File: config.mk
export PLATFORM = ihp-sg13g2
export DESIGN_NAME = uart_tx_arbiter
export DESIGN_NICKNAME = d
export VERILOG_FILES = /design/src/rtl/uart_tx_arbiter.sv
export SDC_FILE = /design/constraint.sdc
export NUM_CORES = 1
export LEC_CHECK = 0
export ABC_AREA = 0
export BUFFER_PORTS_ARGS = -buffer_cell sg13g2_buf_2
export CAP_MARGIN = 20
export CELL_PAD_IN_SITES_DETAIL_PLACEMENT = 1
export CELL_PAD_IN_SITES_GLOBAL_PLACEMENT = 1
export CORE_ASPECT_RATIO = 1.4
export CORE_MARGIN = 22
export CORE_UTILIZATION = 37
export DETAILED_ROUTE_END_ITERATION = 8
export GPL_TIMING_DRIVEN = 0
export PLACE_DENSITY = 0.8
export SETUP_SLACK_MARGIN = 0.5
export SLEW_MARGIN = 0
export SYNTH_ARGS = -nofsm -noshare
export SYNTH_HDL_FRONTEND = slang
export SYNTH_SLANG_ARGS = --single-unit
File: constraint.sdc
create_clock -name system_clk -period 1.05 [get_ports system_clk]
set_input_delay 0.1575 -clock system_clk [delete_from_list [all_inputs] [get_ports system_clk]]
set_output_delay 0.1575 -clock system_clk [all_outputs]
set_load 0.05 [all_outputs]
File: src/rtl/uart_tx_arbiter.sv
// uart_tx_arbiter
//   Round-robin arbiter that shares one UART transmitter (din / wr_en / tx_busy)
//   among NUM_REQ byte-stream requesters. A grant is held for a whole packet
//   (up to the byte flagged req_last) or, when MAX_BURST is non-zero, for at
//   most MAX_BURST data bytes. Each grant may be prefixed by a header byte
//   HEADER_BASE | id. Bytes are paced strictly by the tx_busy handshake: every
//   strobe is followed by a wait for busy to rise (or a BUSY_TO timeout) and
//   then a wait for busy to fall.
//
// Ports
//   system_clk   in   clock
//   reset        in   asynchronous, active-high reset
//   req_valid    in   [NUM_REQ]    per-requester byte valid
//   req_data     in   [8*NUM_REQ]  per-requester byte, requester i at [8i+7:8i]
//   req_last     in   [NUM_REQ]    byte is the last of its packet
//   req_ready    out  [NUM_REQ]    byte accepted this cycle (one-hot or zero)
//   uart_din     out  [8]          byte to the transmitter
//   uart_wr_en   out               one-cycle write strobe
//   uart_tx_busy in                transmitter busy
//   grant_id     out  [3]          current / last granted requester
//   active       out               packet in progress
module uart_tx_arbiter #(
  parameter int         NUM_REQ     = 4,
  parameter int         HEADER_EN   = 1,
  parameter logic [7:0] HEADER_BASE = 8'hA0,
  parameter int         MAX_BURST   = 0,
  parameter int         BUSY_TO     = 4
) (
  input  logic                   system_clk,
  input  logic                   reset,
  input  logic [NUM_REQ-1:0]     req_valid,
  input  logic [8*NUM_REQ-1:0]   req_data,
  input  logic [NUM_REQ-1:0]     req_last,
  output logic [NUM_REQ-1:0]     req_ready,
  output logic [7:0]             uart_din,
  output logic                   uart_wr_en,
  input  logic                   uart_tx_busy,
  output logic [2:0]             grant_id,
  output logic                   active
);

  localparam logic [2:0] ST_IDLE    = 3'd0;
  localparam logic [2:0] ST_HDR     = 3'd1;
  localparam logic [2:0] ST_DATA    = 3'd2;
  localparam logic [2:0] ST_WAIT_HI = 3'd3;
  localparam logic [2:0] ST_WAIT_LO = 3'd4;

  logic [2:0]         state_r;
  logic [2:0]         grant_id_r;
  logic [7:0]         din_r;
  logic               wr_en_r;
  logic               last_r;
  logic               hdr_r;
  logic [15:0]        burst_cnt_r;
  logic [15:0]        to_cnt_r;

  logic [2:0]         next_grant_s;
  logic               any_s;
  logic [7:0]         sel_data_s;
  logic               sel_valid_s;
  logic               sel_last_s;
  logic               xfer_s;
  logic               to_done_s;
  logic               burst_hit_s;
  logic [NUM_REQ-1:0] req_ready_s;

  // Round-robin search: first valid requester starting at grant_id+1, wrapping.
  // The requester that was just served is therefore examined last.
  always_comb begin
    next_grant_s = grant_id_r;
    any_s        = 1'b0;
    for (int k = 1; k <= NUM_REQ; k++) begin
      for (int i = 0; i < NUM_REQ; i++) begin
        if (!any_s && req_valid[i] && (((int'(grant_id_r) + k) % NUM_REQ) == i)) begin
          any_s        = 1'b1;
          next_grant_s = 3'(i);
        end else begin
          next_grant_s = next_grant_s;
        end
      end
    end
  end

  // Route the granted requester's byte, valid and last flag.
  always_comb begin
    sel_data_s  = 8'h00;
    sel_valid_s = 1'b0;
    sel_last_s  = 1'b0;
    for (int i = 0; i < NUM_REQ; i++) begin
      if (grant_id_r == 3'(i)) begin
        sel_data_s  = req_data[8*i +: 8];
        sel_valid_s = req_valid[i];
        sel_last_s  = req_last[i];
      end else begin
        sel_data_s  = sel_data_s;
      end
    end
  end

  // Ready is offered only to the granted requester, only in DATA with the transmitter idle.
  always_comb begin
    req_ready_s = {NUM_REQ{1'b0}};
    for (int i = 0; i < NUM_REQ; i++) begin
      if ((state_r == ST_DATA) && !uart_tx_busy && (grant_id_r == 3'(i))) begin
        req_ready_s[i] = 1'b1;
      end else begin
        req_ready_s[i] = 1'b0;
      end
    end
  end

  assign xfer_s      = sel_valid_s && (state_r == ST_DATA) && !uart_tx_busy;
  // to_cnt_r counts WAIT_HI cycles starting with the strobe cycle itself.
  assign to_done_s   = (to_cnt_r + 16'd1) >= 16'(BUSY_TO);
  assign burst_hit_s = (MAX_BURST != 0) && (burst_cnt_r == 16'(MAX_BURST));

  // Arbitration / pacing state machine.
  always_ff @(posedge system_clk or posedge reset) begin
    if (reset) begin
      state_r     <= ST_IDLE;
      grant_id_r  <= 3'(NUM_REQ - 1);
      din_r       <= 8'h00;
      wr_en_r     <= 1'b0;
      last_r      <= 1'b0;
      hdr_r       <= 1'b0;
      burst_cnt_r <= 16'd0;
      to_cnt_r    <= 16'd0;
    end else begin
      wr_en_r <= 1'b0;
      case (state_r)
        ST_IDLE: begin
          if (any_s) begin
            grant_id_r <= next_grant_s;
            state_r    <= (HEADER_EN != 0) ? ST_HDR : ST_DATA;
          end
        end
        ST_HDR: begin
          if (!uart_tx_busy) begin
            din_r    <= HEADER_BASE | {5'b00000, grant_id_r};
            wr_en_r  <= 1'b1;
            hdr_r    <= 1'b1;
            to_cnt_r <= 16'd0;
            state_r  <= ST_WAIT_HI;
          end
        end
        ST_DATA: begin
          // No preemption: with no valid byte the grant is simply held.
          if (xfer_s) begin
            din_r       <= sel_data_s;
            wr_en_r     <= 1'b1;
            hdr_r       <= 1'b0;
            last_r      <= sel_last_s;
            burst_cnt_r <= (burst_cnt_r == 16'hFFFF) ? burst_cnt_r : burst_cnt_r + 16'd1;
            to_cnt_r    <= 16'd0;
            state_r     <= ST_WAIT_HI;
          end
        end
        ST_WAIT_HI: begin
          if (uart_tx_busy || to_done_s) begin
            state_r <= ST_WAIT_LO;
          end else begin
            to_cnt_r <= to_cnt_r + 16'd1;
          end
        end
        ST_WAIT_LO: begin
          if (!uart_tx_busy) begin
            if (hdr_r) begin
              state_r <= ST_DATA;
            end else if (last_r || burst_hit_s) begin
              state_r     <= ST_IDLE;
              burst_cnt_r <= 16'd0;
            end else begin
              state_r <= ST_DATA;
            end
          end
        end
        default: begin
          state_r <= ST_IDLE;
        end
      endcase
    end
  end

  assign req_ready  = req_ready_s;
  assign uart_din   = din_r;
  assign uart_wr_en = wr_en_r;
  assign grant_id   = grant_id_r;
  assign active     = (state_r != ST_IDLE);

endmodule

**Word-level counts from Yosys, hierarchy flattened**

Cells that the tools add are included.

- Output and inout port bits: 17
- Logic and storage cells: 185
- Flip-flop bits (word level): 33
- Bits of input ports: 43

- Magnitude comparators: 1
- $add $sub $neg: 5
- Eq/ne operators: 25
- Reduce and logical (&&, ||, !) cells: 74
- Bitwise operators: 4
- Mux-type cells: 69

Operators by type and width:

| cell | number |
|---|---|
| $logic_not A32 Y1 | 4 |
| $mux W3 | 21 |
| $mux W16 | 3 |
| $mux W8 | 6 |
| $pmux W16 S3 | 1 |
| $logic_and A1 B1 Y1 | 38 |
| $mux W1 | 32 |
| $eq A3 B3 Y1 const B | 9 |
| $eq A3 B2 Y1 const B | 8 |
| $add A16 B1 Y16 const B | 1 |
| $ge A16 B3 Y1 const B | 1 |
| $logic_not A1 Y1 | 16 |
| $pmux W8 S2 | 1 |
| $reduce_bool A16 Y1 | 1 |
| $pmux W3 S5 | 1 |
| $ne A2 B2 Y1 const B | 6 |
| $reduce_or A2 Y1 | 4 |
| $eq A3 B1 Y1 const B | 2 |
| $logic_not A3 Y1 | 2 |
| $reduce_and A3 Y1 | 2 |
| $reduce_bool A3 Y1 | 2 |
| $reduce_and A5 Y1 | 1 |
| $add A2 B1 Y2 const B | 2 |
| $add A2 B2 Y2 const B | 2 |
| other kinds (7) | 12 |

**Longest topological paths before layout**

Gate-level depths: netlist (run 1).

- Depth in word-level cells: 68
- Gate-level depth with buffers: 7
- Depth with buffers taken out: 6

**Least setup slack after synthesis (run 1)**

OpenSTA, ideal clock, no wires.

- Path kind: register to output
- From: reg grant_id_r[0] (netlist: grant_id[0])
- To: out req_ready[2]
- Path buffers: 1
- Arrival time: 1.225 ns
- Slack: -0.333 ns
- Cell stages (with the launch flop): 4
- Cell sequence: dfrbpq_1 > buf_1 > inv_1 > nor3_1

- Cells in the longest elaborated chain, start to end: 3

RTL lines:

| item | line | text |
|---|---|---|
| start: declaration | 49 | `logic [2:0] grant_id_r;` |
| start signal: assignment | 121 | `grant_id_r <= 3'(NUM_REQ - 1);` |
| start signal: assignment | 133 | `grant_id_r <= next_grant_s;` |
| $eq A3 B2 Y1 | 104 | `if ((state_r == ST_DATA) && !uart_tx_busy && (grant_id_r == 3'(i))) begin` |
| $logic_and A1 B1 Y1 | 104 |  |
| $mux W1 | 104 |  |
| end: declaration | 34 | `output logic [NUM_REQ-1:0] req_ready,` |

No other way between the ends.

**Final worst setup path (run 1)**

- From: reg grant_id_r[1] (netlist: grant_id[1])
- To: reg din_r[6] (netlist: uart_din[6])

- Cells in the longest elaborated chain, start to end: 9
- Elaborated cells on any way between the ends: 18
- Those cells by class: eq/ne (4); mux (10); reduce/logical (4)

RTL lines:

| item | line | text |
|---|---|---|
| $logic_not A3 Y1 | 90 | `if (grant_id_r == 3'(i)) begin` |
| $mux W1 (4 in a row) | 90 |  |
| $logic_and A1 B1 Y1 (2 in a row) | 112 | `assign xfer_s = sel_valid_s && (state_r == ST_DATA) && !uart_tx_busy;` |
| $ne A2 B2 Y1 (no source line) | - |  |
| $reduce_and A3 Y1 (no source line) | - |  |
| end signal: assignment | 139 | `din_r <= HEADER_BASE \| {5'b00000, grant_id_r};` |
| end signal: assignment | 149 | `din_r <= sel_data_s;` |
| end: declaration | 50 | `logic [7:0] din_r;` |

Parallel ways exist; a longest one is shown, timed or not. The select of a mux whose other input is x is not followed.
A chain may end at the register's enable or synchronous reset.

==> reports/metrics.cfg, run 1 <==
[global_route]
grt_pass1_wl_um = 14090
grt_overflow_total = 0
antenna_found_initial = 0
grt.total_usage = 0.06900
grt_start_max_net_pins = 9
grt_pass1_vias = 1938

[floorplan]
core-area_mm2 = 0.008629
rows = 29
ioPinCount = 60
tap_cells = 0
die_h_um = 154.5
fp.dieArea_mm2 = 0.01899
fp.dieW_um = 122.9
start_util = 0.3738

[layout]
regArea_mm2 = 0.001591
areaGrowthSynthToFinish_pct = 58.38
antenna_cells = 0
nFillCells = 562
stdcell_count = 296
multi_input_area_mm2 = 0.001557
final_nets = 341
drive_above_1_share = 0.4426

[cts]
clk_latency_ns = 0.22
ctsHoldBuffers = 0
clockRootBuffer = buf_4
cts_buffers = 9
cts.htree.levels = 3
cts_tree = built
clock_path_buffers = 2
path_clk_slew_ns = 0.04
clock_sinks = 32

[yosys]
seq_area_frac_synth = 0.4860
synth_comb_area_leader = simple AND/OR/NAND/NOR gates
synth_seq_cells = 32
synth_mux_area_frac = 0.1282
synthSimpleGateAreaFrac = 0.2132
synth_xor_area_frac = 0
avgSynthCellArea_um2 = 17.34
synth_cells = 186
yosysWarnings = 1
syn_nets = 229
yosysUniqueCellTypes = 25
syn_area_mm2 = 0.003226
synth_compound_area_frac = 0.1045

[timing]
worst_slack_ns = -0.2513
tightestPinTransition_ns = 0.3108
hold_viol_final = 0
rsz0062_at_grt = yes
tns_ns = -6.001
slew_violations = 0
finalCriticalPeriod_ns = 1.301
post-route-period-util = 1.239
max_freq_ghz = 0.7685
drv_fanout = 0
max_slew_margin = 0.8761
setup_viol = 35
finalClockSkew_ns = 0.007355

[run_status]
outcome = finished with violations
failed_checks = negative setup slack

[power_and_ir_drop]
p_leak_nw = 235.3
power.switching_mw = 2.034
vdd_drop_max_mv = 13.44
clkPwrFrac = 0.090
power_frac_seq = 0.345
combPwrFrac = 0.566
p_int_mw = 4.545
swShare = 0.3091
pwr_density_cell_mw_per_mm2 = 1288

[placed_design]
dp_hpwl_um = 6155
io_buffers = 58
place_congestion = 0.5586
pre_cts_ws_ns = -0.5482
place_inst = 257

[detailed_routing]
drtIter0Drc = 101
firstDrtPassIters = 4
drc = 0
wl_metal4_um = 212
via_count = 1812
wl_per_cell_um = 32.20
wl_um = 9531
vias_per_cell = 6.122
wl_metal3_um = 3424
wl_metal2_um = 5893
ant_nets = 0

[setup_path]
slowest_delay_ns = 0.23
r2r_start = grant_id[1]
path_cells = buf_8, buf_16, mux4_1, nor2b_2, a21oi_2, or3_1, inv_4, buf_1, o21ai_1
worstSetupEndpointType = flip-flop
path_class = reg2reg
critical_path_required_ns = 1.14
path_delay_family = simple AND/OR/NAND/NOR gates
r2r_cells = 9
r2r-end = uart_din[6]
crit_path_max_fanout = 7
path_buf_inv = 4
critPathLaunch = grant_id[1]
cp.arrival_ns = 1.39
rrSetupSlack_ns = -0.25
cpMaxStageDelayCell = mux4_1
start_kind = flip-flop

[worst_hold_path]
hp-start = req_valid[1]
hp-class = in2reg
hold_end = grant_id[1]
min_path_cells = 3

[job]
max-cap-violations = 0

## worst max-delay path by stage
stage | to | slack, ns | depth (start not counted)
after floorplan | uart_din[0] | -0.09 | 7
after global placement | to_cnt_r[15] | -0.31 | 8
after detailed placement | to_cnt_r[4] | -0.55 | 9
after CTS | uart_din[1] | -0.23 | 8
after global routing | uart_din[7] | -0.32 | 8
final | uart_din[6] | -0.25 | 9
## placed cells by master (no fill, tap or decap), drive strengths merged
master,count
a22oi,7
a221oi,3
a21oi,8
nand2,12
o21ai,16
tielo,1
mux4,8
nor2b,20
nor4,6
buf,121
or4,1
dfrbpq,32
and4,1
nand3,4
nor3,6
nand2b,9
nand4,2
or3,1
inv,17
nor2,10
mux2,6
and2,5
## state kept, by name (all words and copies together) (netlist names)
signal / flops
hdr_r: 1
state_r: 3
uart_din: 8
to_cnt_r: 16
grant_id: 2
last_r: 1
uart_wr_en: 1
## cells in the mapped netlist
cell	number	share of area
buf_2	1	0.0028
dfrbpq_1	32	0.49
nor2b_1	20	0.056
nand2_1	12	0.027
or3_1	1	0.0039
o21ai_1	16	0.045
a221oi_1	3	0.013
nand3_1	4	0.011
inv_1	16	0.027
buf_8	2	0.015
and4_1	1	0.0045
nand4_1	2	0.0067
mux4_1	8	0.094
or4_1	1	0.0045
a21oi_1	8	0.022
nor3_1	6	0.017
a22oi_1	7	0.024
nor2_1	10	0.022
and2_1	5	0.014
mux2_1	6	0.034
buf_1	8	0.018
nand2b_1	9	0.025
inv_4	1	0.0034
nor4_1	6	0.020
tielo	1	0.0022
## power by group through the flow
stage	Clock (mW)	Combinational, mW	Sequential [mW]
final	0.590	3.72	2.27
after CTS	0.590	3.40	2.24
after detailed placement	0	2.21	2.19
after floorplan	0	1.39	2.43
after global routing	0.647	3.90	2.29
after global placement	0	2.10	2.18
## area by class of cell
cell class	instances	share of cell area
multi-input combinational	125	0.3047
sequential	32	0.3114
buffer	11	0.04261
timing repair buffer	101	0.2859
tie	1	0.001420
clock buffer	9	0.02557
inverter	17	0.02841
## worst register-to-register path: stages (launching register included)
cell and delay, ns:
dfrbpq_2 0.19, buf_8 0.08, buf_16 0.07, mux4_1 0.23
nor2b_2 0.14, a21oi_2 0.06, or3_1 0.18, inv_4 0.07
buf_1 0.08, o21ai_1 0.07
## routing by layer
layer	track usage	share of wire
Metal2	0.2050	0.62
Metal3	0.08711	0.36
Metal4	0.001009	0.022
Metal5	0	0
## metrics by stage
step	hold slack (ns)	instance area (um2)	utilization	total power, mW
4_1_cts	0.1744	4957	0.5744	6.231
6_report	0.1813	5109	0.5921	6.579
3_3_place_gp	0.2747	3885	0.4502	4.285
5_1_grt	0.1740	5109	0.5921	6.839
3_5_place_dp	0.2800	3979	0.4611	4.405
2_1_floorplan	0.2629	3358	-	3.818
## cell families after synthesis
family                 count (synthesis)
and+or+nand+nor                       77
AOI/OAI and AO/OA                     34
DFF                                   32
buffers and inverters                 28
muxes                                 14
other                                  1
## repair_timing
item	4_1_cts	5_1_grt
pin swaps	13	8
endpoints found under the setup margin	64	48
resized for setup	93	14
setup buffers	23	7
No activity file was read; power rests on OpenSTA's default activity.
==> run 2: changes to the inputs <==
--- a/config.mk
+++ b/config.mk
@@ -6,7 +6,7 @@
 export NUM_CORES = 1
 export LEC_CHECK = 0
 export ABC_AREA = 0
-export BUFFER_PORTS_ARGS = -buffer_cell sg13g2_buf_2
+export BUFFER_PORTS_ARGS = -buffer_cell sg13g2_buf_4
 export CAP_MARGIN = 20
 export CELL_PAD_IN_SITES_DETAIL_PLACEMENT = 1
 export CELL_PAD_IN_SITES_GLOBAL_PLACEMENT = 1
==> constraint.sdc (replaced) <==
create_clock -name system_clk -period 1.05 [get_ports system_clk]
set_input_delay 0.105 -clock system_clk [delete_from_list [all_inputs] [get_ports system_clk]]
set_output_delay 0.105 -clock system_clk [all_outputs]
set_load 0.05 [all_outputs]
==> run 2 against run 1 <==
Compared with the run above: the run still ends with negative setup slack unresolved; global-route usage shrank 0.13 points; power grew 5.9%; final cell count grew 2.7%; die area is the same; routed wire length grew 11%; first-iteration DRC count shrank 5.9%; critical path type unchanged; utilization grew 5.8 points; non-clock buffer count grew 8; via count grew 4.9%; sequential share of layout area shrank 2.6 points; design area grew 9.7%.
==> reports/metrics.cfg, run 2 (synthesized netlist as in run 1, its figures left out) <==
[run_status]
outcome = finished with violations  ; unchanged
failed_checks = negative setup slack  ; unchanged

[setup_path]
critical_path_required_ns = 1.13  ; was 1.14 ns
start_kind = flip-flop  ; unchanged
rrSetupSlack_ns = -0.29  ; was -0.25 ns
r2r_start = grant_id[1]  ; unchanged
r2r-end = uart_din[5]  ; was uart_din[6]
worstSetupEndpointType = flip-flop  ; unchanged
r2r_cells = 8  ; was 9
setup.worst_path.end = uart_din[5]  ; was uart_din[6]
path_class = reg2reg  ; unchanged
cp.arrival_ns = 1.42  ; was 1.39 ns
crit_path_max_fanout = 3  ; was 7
critPathLaunch = grant_id[1]  ; unchanged

[floorplan]
tap_cells = 0  ; unchanged
start_util = 0.3738  ; unchanged
fp.dieW_um = 122.9  ; unchanged
fp.dieArea_mm2 = 0.01899  ; unchanged
rows = 29  ; unchanged
core-area_mm2 = 0.008629  ; unchanged
die_h_um = 154.5  ; unchanged
ioPinCount = 60  ; unchanged

[detailed_routing]
wl_um = 10600  ; was 9531 um
ant_nets = 0  ; unchanged
wl_per_cell_um = 34.88  ; was 32.20 um
routed.top_layer = Metal4
via_count = 1901  ; was 1812
drtIter0Drc = 95  ; was 101
drc = 0  ; unchanged
wl_metal3_um = 3750  ; was 3424 um
vias_per_cell = 6.253  ; was 6.122
firstDrtPassIters = 4  ; unchanged
wl_metal2_um = 6706  ; was 5893 um
wl_metal4_um = 147  ; was 212 um

[placed_design]
dp_hpwl_um = 6445  ; was 6155 um
place_congestion = 0.5713  ; was 0.5586
io_buffers = 58  ; unchanged

[timing]
finalCriticalPeriod_ns = 1.342  ; was 1.301 ns
slew_violations = 0  ; unchanged
hold_viol_final = 0  ; unchanged
tightestPinTransition_ns = 0.3211  ; was 0.3108 ns
drv_fanout = 0  ; unchanged
finalClockSkew_ns = 0.007278  ; was 0.007355 ns
worst_slack_ns = -0.2920  ; was -0.2513 ns
setup_viol = 36  ; was 35
max_freq_ghz = 0.7452  ; was 0.7685 GHz
rsz0062_at_grt = yes  ; unchanged
max_slew_margin = 0.8720  ; was 0.8761
post-route-period-util = 1.278  ; was 1.239
tns_ns = -6.986  ; was -6.001 ns

[layout]
antenna_cells = 0  ; unchanged
nFillCells = 503  ; was 562
areaGrowthSynthToFinish_pct = 73.79  ; was 58.38%
final_common_cell = buf_4  ; was buf_2
layout_common_cells = buf_4, buf_1, buf_8  ; was buf_2, buf_8, buf_1
final_nets = 349  ; was 341
drive_above_1_share = 0.4737  ; was 0.4426
top_register = to_cnt_r  ; unchanged
largest_reg_flops = 16  ; unchanged

[power_and_ir_drop]
pwr_density_cell_mw_per_mm2 = 1243  ; was 1288 mW/mm2
vdd_drop_max_mv = 10.68  ; was 13.44 mV
total_power_mw = 6.969  ; was 6.579 mW
p_leak_nw = 222.8  ; was 235.3 nW

[global_route]
antenna_found_initial = 0  ; unchanged
grt_pass1_wl_um = 13890  ; was 14090 um
grt.total_usage = 0.06766  ; was 0.06900
grt_start_max_net_pins = 9  ; unchanged
grt_pass1_vias = 1908  ; was 1938
grt_overflow_total = 0  ; unchanged

[cts]
path_clk_slew_ns = 0.04  ; about the same
clock_path_buffers = 2  ; unchanged
cts_buffers = 9  ; unchanged
clock_sinks = 32  ; unchanged
cts_tree = built  ; unchanged
clk_latency_ns = 0.22  ; about the same
clockRootBuffer = buf_4  ; unchanged
cts.htree.levels = 3  ; unchanged

[worst_hold_path]
hp-start = req_valid[1]  ; unchanged
hp-class = in2reg  ; unchanged

[job]
max-cap-violations = 0  ; unchanged

==> run 2: metrics by stage <==
stage | setup slack, ns | utilization | instance area, um2 | cells | hold WS, ns
final | -0.2920 | 0.6497 | 5607 | 304 | 0.1077
after CTS | -0.2106 | 0.6007 | 5184 | 293 | 0.09716
after global placement | -0.2654 | 0.4857 | 4191 | 244 | 0.2726
after global routing | -0.3406 | 0.6497 | 5607 | 304 | 0.08965
after floorplan | -0.08629 | - | 3349 | 186 | 0.2312
after detailed placement | -0.5474 | 0.4966 | 4286 | 257 | 0.2806
==> run 2: worst min-delay path by stage <==
stage | end | slack, ns | cells after the start
2_1_floorplan | grant_id[1] | 0.23 | 2
3_3_place_gp | hdr_r | 0.27 | 2
3_5_place_dp | to_cnt_r[13] | 0.28 | 1
4_1_cts | grant_id[1] | 0.1 | 3
5_1_grt | grant_id[1] | 0.09 | 3
6_report | grant_id[1] | 0.11 | 3
==> run 2: worst max-delay path: stages, from the launching register on <==
cell      delay [ns]
dfrbpq_2        0.19
buf_8           0.08
buf_16          0.07
mux4_1          0.23
nor2b_2         0.15
a21oi_2         0.07
or3_1           0.19
buf_2           0.12
a22oi_1         0.10
==> run 2: area by class of cell <==
type	instances	area [um2]	area share
Buffer	11	219.5	0.03916
Tie cell	1	7.258	0.001294
Timing Repair Buffer	109	1943	0.3466
Multi-Input combinational cell	125	1559	0.2780
Clock buffer	9	130.6	0.02330
Inverter	17	145.2	0.02589
Sequential cell	32	1602	0.2858
==> run 2: power by group <==
part,switching (mW),internal [mW]
clock network,0.281,0.313
logic,1.70,2.40
registers,0.170,2.10
total,2.15,4.82
==> run 2: repair_timing <==
action | CTS | global route
cloned | 0 | 0
endpoints found under the setup margin | 64 | 48
setup buffers | 27 | 11
pin swaps | 14 | 14
hold buffers | 0 | 0
gates resized for setup | 77 | 34
==> run 2: routing by layer <==
metal	vias to the layer above	GRT usage
Metal1	930	-
Metal2	936	0.1990
Metal3	35	0.08674
Metal4	0	0.001261
Metal5	-	0
